==> config.mk <==
export PLATFORM = asap7
export DESIGN_NAME = main_control_unit_flat
export DESIGN_NICKNAME = d
export VERILOG_FILES = /design/src/rtl/main_control_unit_if.sv /design/src/rtl/main_control_unit.sv /design/src/flat_wrapper.sv
export SDC_FILE = /design/constraint.sdc
export NUM_CORES = 1
export LEC_CHECK = 0
export BUFFER_PORTS_ARGS = -buffer_cell BUFx4_ASAP7_75t_R
export CORE_MARGIN = 2.5
export CORE_UTILIZATION = 30
export CORNER = TC
export DETAILED_ROUTE_END_ITERATION = 8
export GPL_TIMING_DRIVEN = 0
export PLACE_DENSITY = 0.62
export SYNTH_ARGS = -nofsm -noshare
export SYNTH_HDL_FRONTEND = slang
export SYNTH_SLANG_ARGS = --single-unit
==> constraint.sdc <==
# times in ps, capacitances in fF
create_clock -name i_CLK -period 150 [get_ports i_CLK]
set_input_delay 15 -clock i_CLK [delete_from_list [all_inputs] [get_ports i_CLK]]
set_output_delay 15 -clock i_CLK [all_outputs]
set_load 2 [all_outputs]
==> src/rtl/main_control_unit_if.sv <==
// Opcode-in / registered-control-word-out bundle of the main control decoder.
interface main_control_unit_if;
  logic [6:0] i_OPCode;
  logic       o_Branch;
  logic       o_MemRead;
  logic       o_MemWrite;
  logic       o_MemToReg;
  logic [1:0] o_ALUOp;
  logic       o_ALUSrc;
  logic       o_RegWrite;
  logic       o_Illegal;

  modport master (
    output i_OPCode,
    input  o_Branch, o_MemRead, o_MemWrite, o_MemToReg,
    input  o_ALUOp, o_ALUSrc, o_RegWrite, o_Illegal
  );

  modport slave (
    input  i_OPCode,
    output o_Branch, o_MemRead, o_MemWrite, o_MemToReg,
    output o_ALUOp, o_ALUSrc, o_RegWrite, o_Illegal
  );
endinterface

==> src/rtl/main_control_unit.sv <==
// RV32I main control decoder: full 7-bit opcode match, control word registered
// at the decode/execute boundary, unsupported opcodes flagged illegal.
module main_control_unit (
  input  logic                 i_CLK,
  input  logic                 i_RSTn,
  main_control_unit_if.slave   bus
);

  typedef enum logic [6:0] {
    OP_R_TYPE = 7'b0110011,
    OP_I_ALU  = 7'b0010011,
    OP_LOAD   = 7'b0000011,
    OP_STORE  = 7'b0100011,
    OP_BRANCH = 7'b1100011
  } opcode_e;

  typedef struct packed {
    logic       branch;
    logic       mem_read;
    logic       mem_write;
    logic       mem_to_reg;
    logic [1:0] alu_op;
    logic       alu_src;
    logic       reg_write;
    logic       illegal;
  } ctrl_t;

  ctrl_t ctrl_d;
  ctrl_t ctrl_q;

  // Anything that is not an exact match (including X/Z) falls to the default arm.
  always_comb begin
    ctrl_d = '0;
    case (bus.i_OPCode)
      OP_R_TYPE: begin
        ctrl_d.alu_op    = 2'b10;
        ctrl_d.reg_write = 1'b1;
      end
      OP_I_ALU: begin
        ctrl_d.alu_op    = 2'b11;
        ctrl_d.alu_src   = 1'b1;
        ctrl_d.reg_write = 1'b1;
      end
      OP_LOAD: begin
        ctrl_d.mem_read   = 1'b1;
        ctrl_d.mem_to_reg = 1'b1;
        ctrl_d.alu_src    = 1'b1;
        ctrl_d.reg_write  = 1'b1;
      end
      OP_STORE: begin
        ctrl_d.mem_write = 1'b1;
        ctrl_d.alu_src   = 1'b1;
      end
      OP_BRANCH: begin
        ctrl_d.branch = 1'b1;
        ctrl_d.alu_op = 2'b01;
      end
      default: ctrl_d.illegal = 1'b1;
    endcase
  end

  always_ff @(posedge i_CLK or negedge i_RSTn) begin
    if (!i_RSTn) ctrl_q <= '0;
    else         ctrl_q <= ctrl_d;
  end

  assign bus.o_Branch   = ctrl_q.branch;
  assign bus.o_MemRead  = ctrl_q.mem_read;
  assign bus.o_MemWrite = ctrl_q.mem_write;
  assign bus.o_MemToReg = ctrl_q.mem_to_reg;
  assign bus.o_ALUOp    = ctrl_q.alu_op;
  assign bus.o_ALUSrc   = ctrl_q.alu_src;
  assign bus.o_RegWrite = ctrl_q.reg_write;
  assign bus.o_Illegal  = ctrl_q.illegal;

endmodule

==> src/flat_wrapper.sv <==
// flat-port wrapper written by rule: the top's interface ports become plain ports
module main_control_unit_flat 
  (i_CLK, i_RSTn, bus_i_OPCode, bus_o_Branch, bus_o_MemRead, bus_o_MemWrite, bus_o_MemToReg, bus_o_ALUOp, bus_o_ALUSrc, bus_o_RegWrite, bus_o_Illegal);
  main_control_unit_if bus_i ();
  input  logic i_CLK;
  input  logic i_RSTn;
  input wire logic [$bits(bus_i.i_OPCode)-1:0] bus_i_OPCode;
  output wire logic [$bits(bus_i.o_Branch)-1:0] bus_o_Branch;
  output wire logic [$bits(bus_i.o_MemRead)-1:0] bus_o_MemRead;
  output wire logic [$bits(bus_i.o_MemWrite)-1:0] bus_o_MemWrite;
  output wire logic [$bits(bus_i.o_MemToReg)-1:0] bus_o_MemToReg;
  output wire logic [$bits(bus_i.o_ALUOp)-1:0] bus_o_ALUOp;
  output wire logic [$bits(bus_i.o_ALUSrc)-1:0] bus_o_ALUSrc;
  output wire logic [$bits(bus_i.o_RegWrite)-1:0] bus_o_RegWrite;
  output wire logic [$bits(bus_i.o_Illegal)-1:0] bus_o_Illegal;
  assign bus_i.i_OPCode = bus_i_OPCode;
  assign bus_o_Branch = bus_i.o_Branch;
  assign bus_o_MemRead = bus_i.o_MemRead;
  assign bus_o_MemWrite = bus_i.o_MemWrite;
  assign bus_o_MemToReg = bus_i.o_MemToReg;
  assign bus_o_ALUOp = bus_i.o_ALUOp;
  assign bus_o_ALUSrc = bus_i.o_ALUSrc;
  assign bus_o_RegWrite = bus_i.o_RegWrite;
  assign bus_o_Illegal = bus_i.o_Illegal;
  main_control_unit u_core (.i_CLK(i_CLK), .i_RSTn(i_RSTn), .bus(bus_i));
endmodule
== Word-level counts from Yosys, hierarchy flattened ==
Index checks and enable logic that the tools add are counted.

* Flip-flop bits (word level): 8

* Equality and inequality tests: 5
* Muxes and demuxes: 7
* Reductions and logical operators: 3

{| class="wikitable"
|+ Operator list
! cell !! count
|-
| equality test 7 x 6 -> 1 bit, second input constant || 2
|-
| equality test 7 x 2 -> 1 bit, second input constant || 1
|-
| equality test 7 x 5 -> 1 bit, second input constant || 1
|-
| equality test 7 bit, second input constant || 1
|-
| 2-to-1 mux 1 bit || 6
|-
| case mux 2 bit (3 select lines) || 1
|-
| OR reduction 3 bit || 2
|-
| OR reduction 5 bit || 1
|}

== Longest topological paths before layout ==
Gate-level depths: netlist of run 1.

* Depth in word-level cells: 3
* Depth in mapped cells: 3

== Worst setup path after synthesis of run 1 ==
No wires, ideal clock.

* Path kind: input to register
* Start point: in bus_i_OPCode[1]
* End point: reg u_core.ctrl_q, in the netlist u_core.bus.o_ALUSrc
* Setup time: 25.7 ps
* Arrival time: 93.1 ps
* Path slack: 31.2 ps
* Stages on the path: 3
* Cell sequence: INVx1 OR5x2 AOI21x1

{| class="wikitable"
|+ RTL lines
! what !! line !! text
|-
| from (decl) || flat_wrapper.sv:7 || <nowiki>input wire logic [$bits(bus_i.i_OPCode)-1:0] bus_i_OPCode;</nowiki>
|-
| to (signal assigned) || main_control_unit.sv:64 || <nowiki>else ctrl_q <= ctrl_d;</nowiki>
|-
| to (decl) || main_control_unit.sv:29 || <nowiki>ctrl_t ctrl_q;</nowiki>
|}

== Worst setup path in the final report of run 1 ==
* Start point: reg u_core.ctrl_q, in the netlist u_core.bus.o_MemRead
* End point: out bus_o_MemRead

{| class="wikitable"
|+ RTL lines
! what !! line !! text
|-
| to (decl) || flat_wrapper.sv:9 || <nowiki>output wire logic [$bits(bus_i.o_MemRead)-1:0] bus_o_MemRead;</nowiki>
|}

No word-level cell between the ends.

==> results of run 1 <==
[cell families after synthesis]
group | count (synthesis) | share of synthesized area (%)
other | 1 | 0.840
AOI/OAI and AO/OA | 3 | 5.88
buffers and inverters | 16 | 14.3
and+or+nand+nor | 11 | 20.7
DFF | 8 | 58.3
[flip-flops by register name (all words and copies together) (netlist names)]
register and flops:
u_core.bus.o_ALUOp 2, u_core.bus.o_ALUSrc 1, u_core.bus.o_Branch 1, u_core.bus.o_Illegal 1
u_core.bus.o_MemRead 1, u_core.bus.o_MemWrite 1, u_core.bus.o_RegWrite 1
[Yosys cell counts (all sizes together)]
master / count / area [sq um]
AND4: 2 / 0.219
DFFASRHQN: 8 / 3.03
NOR2: 2 / 0.175
AO21: 1 / 0.0875
OR5: 1 / 0.131
BUF: 1 / 0.0729
AND2: 1 / 0.0875
TIEHI: 1 / 0.0437
AOI21: 1 / 0.117
OR4: 1 / 0.117
AND3: 3 / 0.262
OA21: 1 / 0.102
NAND2: 1 / 0.0875
INV: 15 / 0.671
[cells in the final DEF (no fill, tap or decap)]
master	n
NAND2x1	1
AND2x2	1
OR5x2	1
AOI21x1	1
INVx1	14
INVx2	1
AND4x2	1
DFFASRHQNx1	8
BUFx2	7
OA21x2	1
AND3x1	3
NOR2x1	2
AND4x1	1
OR4x2	1
BUFx4	17
TIEHIx1	8
AO21x1	1
[path summary, 6_finish.rpt]
path                                      start                    to  slack (ps)  cells past startpoint
min                             bus_i_OPCode[6]  u_core.bus.o_Illegal          10                      2
min in group asynchronous                i_RSTn  u_core.bus.o_MemRead          11                      3
max in group asynchronous                i_RSTn  u_core.bus.o_Illegal         125                      3
max                        u_core.bus.o_MemRead         bus_o_MemRead           3                      2
[routing by layer]
layer | global-route usage [%] | vias up | part of all wire [%]
M1 | - | 167 | -
M2 | 3.20 | 168 | 44
M3 | 1.85 | 20 | 32
M4 | 0.945 | 4 | 13
M5 | 2.15 | 0 | 9.9
M6 | 0 | 0 | 0
M7 | 0 | - | 0
[power by group through the flow]
stage                      clock, W  combinational [W]  sequential, W
after floorplan                   0         0.00000679      0.0000391
after global placement            0          0.0000168      0.0000391
after detailed placement          0          0.0000170      0.0000391
after CTS                 0.0000399          0.0000183      0.0000383
after global routing      0.0000422          0.0000192      0.0000382
final                     0.0000389          0.0000182      0.0000383
[per-stage QoR]
step | hold WS, ps | instance area [sq um] | worst slack [ps]
final | 9.99 | 8.50 | 3.22
after global routing | 8.08 | 8.50 | -0.874
after CTS | 9.53 | 8.50 | 2.22
after detailed placement | 16.6 | 8.06 | 3.46
after global placement | 16.5 | 8.06 | 3.17
after floorplan | -6.16 | 5.51 | 31.2
[area by class of cell]
cell class / instances / share of cell area (%)
timing repair buffer: 21 / 23.8
tie: 8 / 4.12
sequential: 8 / 35.7
clock buffer: 3 / 2.57
tap: 28 / 9.61
inverter: 15 / 7.89
multi-input combinational: 14 / 16.3
[repair_timing]
| item | in CTS | in global routing |
|---|---|---|
| endpoints found under the setup margin | 1 | 2 |
| hold buffers | 4 | 0 |
| pin swaps | 0 | 0 |
| gates cloned | 0 | 0 |
| hold endpoints to repair | 9 | 0 |
==> results.md, run 1 <==
* Largest net degree at the start of global routing at 9
* CP Data Required Time at ~140 ps
* Critical path's top delay family: flip-flops
* Netlist cell types at 16
* CTS sink cnt at 8
* Diodes inserted at 0
* Post-Synthesis Cell Area at 5.21 sq um
* Power per standard cell area at 11200 nW/um^2
* Post-Syn Instances at 39
* RePlAce Congestion at roughly 0.47
* Min cycle time layout at approximately 150 ps
* HP Class: input pin to register
* Syn Area/Cell at around 0.13 sq um
* TritonCTS clock tree: built
* Slew @ Worst Pin at 34.1 ps
* Area occupied by multi-input gates at around 1.4 sq um
* Sw Pwr at roughly 0.000028 W
* CP cell instances: INVx1, BUFx4
* CP peak stage delay at about 55 ps
* Total area of sequential cells at ~3 sq um
* Setup tns final at 0 ps
* Via count at 359
* Vias/cell at ~3.7
* DRC Markers at 0
* Setup bufs post-CTS at 0
* WL M4 at approximately 13 microns
* Fill cells at 91
* Synthesized flop and latch total at 8
* I/O pins at 18
* Die Height at approximately 9 microns
* Endpoints failing hold at 0
* Crit-path max FO at 2
* Switch share at just under 30%
* Die Area at ~84 sq um
* Max_slew headroom at 89.3%
* WP buf/inv at 2
* GRT Util Overall at approximately 1.6%
* Port buffer count at 17
* Pre-antenna DRT Iters at 2
* Worst Setup End Kind: output port
* Fmax at around 7000 MHz
* Area growth, synth to finish at 63.3%
* Worst EP arrival at around 130 ps
* Die Wd at between 9 and 10 microns
* Outcome: completed
* WL M2 at between 40 and 50 microns
* Maximum clock insertion buffer count at 2
* Slowest-stage cell, CP: DFFASRHQNx1
* Post-detailed-route wirelength per cell at ~1.0 microns
* Final Max Slew Viols at 0
* Sequential group share of total power at between 40% and 50%
* CTS H-Tree Depth at 1
* Initial Util at ~34%
* First-pass GRT wire length at ~160 microns
* Worst-path clk slew at about 14 ps
* HPWL Detailed at 97.8 microns
* Placed cells at 91
* Tcrit/Tclk final at between 90% and 100%
* Final wirelength at between 100 and 150 microns
* Root Buffer: BUFx2
* Clock power share at ~40%
* Num rows at 14
* Routed wl M3 at between 30 and 40 microns
* Vias in the first global route at approximately 350
* P_int at about 0.000068 W
* CTS Buf Count at 3
* Max cap viols at 0
* Share of cells above drive strength 1 at 43.5%
* Kind of start point of the critical path: register
* Pleak at roughly 6.6 nW
* Setup violations, final at 0
* CTS resizes at 0
* RSZ-0062 raised after global routing: true
* Combinational share of power at between 10% and 20%
* Number of nets with antenna violations after routing at 0
* Peak VDD IR at approximately 0.0025 V
* Core area at about 16 sq um
* Seq/Total Area, Yosys at 58.3%
* Syn. warnings at 1
* # nets final at 80
* Total gr overflow at 0
* Kind of critical path: register to output port
* DRT iter0 DRCs at 1
* Post-Layout Cell Count at slightly below 100
* Power after layout at 0.0000954 W
* Final Core Density at a little over half
Note: power is estimated with default switching activity, not from simulation.
==> inputs of run 2 (changes only) <==
--- a/config.mk
+++ b/config.mk
@@ -5,13 +5,14 @@
 export SDC_FILE = /design/constraint.sdc
 export NUM_CORES = 1
 export LEC_CHECK = 0
+export ABC_AREA = 1
 export BUFFER_PORTS_ARGS = -buffer_cell BUFx4_ASAP7_75t_R
-export CORE_MARGIN = 2.5
-export CORE_UTILIZATION = 30
+export CORE_AREA = 2.5 2.5 6.6 6.8
 export CORNER = TC
 export DETAILED_ROUTE_END_ITERATION = 8
+export DIE_AREA = 0 0 9.1 9.3
 export GPL_TIMING_DRIVEN = 0
-export PLACE_DENSITY = 0.62
+export PLACE_DENSITY = 0.69
 export SYNTH_ARGS = -nofsm -noshare
 export SYNTH_HDL_FRONTEND = slang
 export SYNTH_SLANG_ARGS = --single-unit
==> results.md, run 2 <==
* Most used DFF post-synth: DFFASRHQNx1
* First-pass GRT wire length at 173 microns (+9.5%)
* Final Max Slew Viols at 0 (unchanged)
* Max cap viols at 0 (unchanged)
* Fmax at 6830 MHz (+0.24%)
* Finished Cell Area at 9.14 sq um (+7.5%)
* Kind of start point of the critical path: register
* Top cell type's share of synthesized area at 51.1% (-7.2 points)
* Num rows at 15 (+1)
* Area leader, netlist: DFFASRHQNx1
* Synthesized flop and latch total at 8 (unchanged)
* Post-Synthesis Cell Area at 5.93 sq um (+14%)
* Final WS setup at 3.57 ps (+0.346 ps)
* Die Area at 84.6 sq um (+0.75%)
* HP Class: input pin to register
* Pre-antenna DRT Iters at 2 (unchanged)
* Max FFs per register at 2 (unchanged)
* Tcrit/Tclk final at 97.6% (-0.23 points)
* Setup violations, final at 0 (unchanged)
* Maximum clock insertion buffer count at 2 (unchanged)
* DRC Markers at 0 (unchanged)
* Worst Setup End Kind: output port
* Core area at 16.4 sq um (+5.7%)
* Port buffer count at 17 (unchanged)
* CTS Buf Count at 3 (unchanged)
* Share of cells above drive strength 1 at 47.1% (+3.6 points)
* Outcome: completed
* TritonCTS clock tree: built
* Vias in the first global route at 384 (+10%)
* Switch share at 31.2% (+2.0 points)
* I/O pins at 18 (unchanged)
* Netlist cell types at 15 (-1)
* Worst EP arrival at 131 ps (about the same)
* Syn Area/Cell at 0.148 sq um (+11%)
* Fill cells at 87 (-4.4%)
* CTS sink cnt at 8 (unchanged)
* Die Height at 9.30 microns (+1.5%)
* Async set or reset register ratio after synthesis at 100% (unchanged)
* Post-synth top cells: INVx1, DFFASRHQNx1, NOR2x1
* GRT Util Overall at 1.71% (+0.12 points)
* Largest net degree at the start of global routing at 9 (unchanged)
* Max_slew headroom at 89.5% (+0.19 points)
* Die Wd at 9.10 microns (-0.71%)
* Post-Syn Instances at 40 (+2.6%)
* Area growth, synth to finish at 54.1%
* Post-detailed-route wirelength per cell at 1.03 microns (-1.0%)
* Post-Place Setup Slack at 27.9 ps (+24.4 ps)
* Kind of critical path: register to output port
* DRT iter0 DRCs at 4 (+3)
* CP Data Required Time at 135 ps (about the same)
* Vias/cell at 3.73 (+0.91%)
* Crit-path max FO at 2 (unchanged)
* Leading cell type in the layout, fill and taps excluded: BUFx4
* Hold path depth at 3 (+1)
* Total gr overflow at 0 (unchanged)
* Final wirelength at 101 microns (unchanged)
* Sw Pwr at 0.0000310 W (+11%)
* Power after layout at 0.0000995 W (+4.3%)
* RePlAce Congestion at 0.449 (-5.2%)
* Peak VDD IR at 0.00302 V (+19%)
* Cell Area, Placed at 8.85 sq um (+9.8%)
* Setup bufs post-CTS at 0 (unchanged)
* Initial Util at 36.2% (+2.6 points)
* Number of nets with antenna violations after routing at 0 (unchanged)
* # nets final at 79 (-1.3%)
* Power per standard cell area at 10900 nW/um^2 (-3.0%)
* Seq/Total Area, Yosys at 51.1% (-7.2 points)
* Via count at 366 (+1.9%)
* Sequential group share of total power at 38.5% (-1.6 points)
* Root Buffer: BUFx2
* Endpoints failing hold at 0 (unchanged)
* Diodes inserted at 0 (unchanged)
* P_int at 0.0000684 W (+1.4%)
* Final Core Density at 55.7% (+0.94 points)
* Slew @ Worst Pin at 33.5 ps (-0.610 ps)
* RSZ-0062 raised after global routing: true
* Hold slack final at 9.63 ps (-0.359 ps)
* Worst-path clk slew at 14 ps (about the same)
* Min cycle time layout at 146 ps (-0.346 ps)
* Count leader, synth: INVx1
* Combinational share of power at 22.5% (+3.5 points)
* Commonest cells after routing, fill and taps aside: BUFx4, INVx1, DFFASRHQNx1, TIEHIx1, NOR2x1
* Synth area leaders: DFFASRHQNx1, NOR2x1, INVx1
* CTS H-Tree Depth at 1 (unchanged)
* Clock power share at 39.0% (-1.8 points)
* Pleak at 6.81 nW (+3.6%)
* HPWL Detailed at 98 microns (+0.20%)
* Syn. warnings at 1 (unchanged)
-- run 2: cell type report --
class / count / area, sq um / share of cell area, %
Tap cell: 30 / 0.875 / 9.57
Timing Repair Buffer: 19 / 1.88 / 20.6
Sequential cell: 8 / 3.03 / 33.2
Inverter: 12 / 0.583 / 6.38
Clock buffer: 3 / 0.219 / 2.39
Tie cell: 8 / 0.350 / 3.83
Multi-Input combinational cell: 18 / 2.20 / 24.1
-- run 2: repair_timing --
item | 4_1_cts | 5_1_grt
resized for setup | 0 | 0
pin swaps | 0 | 0
hold buffers | 2 | 0
endpoints found under the setup margin | 1 | 2
endpoints found under the hold margin | 8 | 0
-- run 2: metal layers --
| layer | wire length [microns] | track usage [%] |
|---|---|---|
| M2 | 28 | 2.61 |
| M3 | 38 | 2.79 |
| M4 | 23 | 1.44 |
| M5 | 10 | 1.77 |
| M6 | 0 | 0 |
| M7 | 0 | 0 |
-- run 2: per-stage QoR --
stage	TNS, ps	std cells
after floorplan	0	47
after global placement	0	94
after detailed placement	0	94
after CTS	0	98
after global routing	-4.29	98
final	0	98
-- run 2: power by group through the flow --
stage | logic [W] | registers [W] | clock network (W)
2_1_floorplan | 0.0000111 | 0.0000391 | 0
3_3_place_gp | 0.0000216 | 0.0000391 | 0
3_5_place_dp | 0.0000217 | 0.0000392 | 0
4_1_cts | 0.0000226 | 0.0000383 | 0.0000394
5_1_grt | 0.0000235 | 0.0000383 | 0.0000422
6_report | 0.0000224 | 0.0000383 | 0.0000388
-- run 2: path summary, 6_finish.rpt --
path | from | endpoint | slack (ps)
max | u_core.bus.o_MemRead | bus_o_MemRead | 4
min | bus_i_OPCode[5] | u_core.bus.o_MemRead | 10
max in group asynchronous | i_RSTn | u_core.bus.o_Branch | 125
min in group asynchronous | i_RSTn | u_core.bus.o_RegWrite | 11
-- run 2: kinds of logic (layout without fill, tap and decap cells) --
logic type / Yosys count / in the layout / synth area share [%]
AO/OA/AOI/OAI: 2 / 2 / 3.93
buffers and inverters: 13 / 34 / 11.1
flip-flops: 8 / 8 / 51.1
other: 1 / 8 / 0.737
AND/OR/NAND/NOR: 16 / 16 / 33.2
-- run 2: worst max-delay path, stage by stage, from the launching register on --
cell and delay [ps]:
DFFASRHQNx1 55, INVx1 14, BUFx4 27
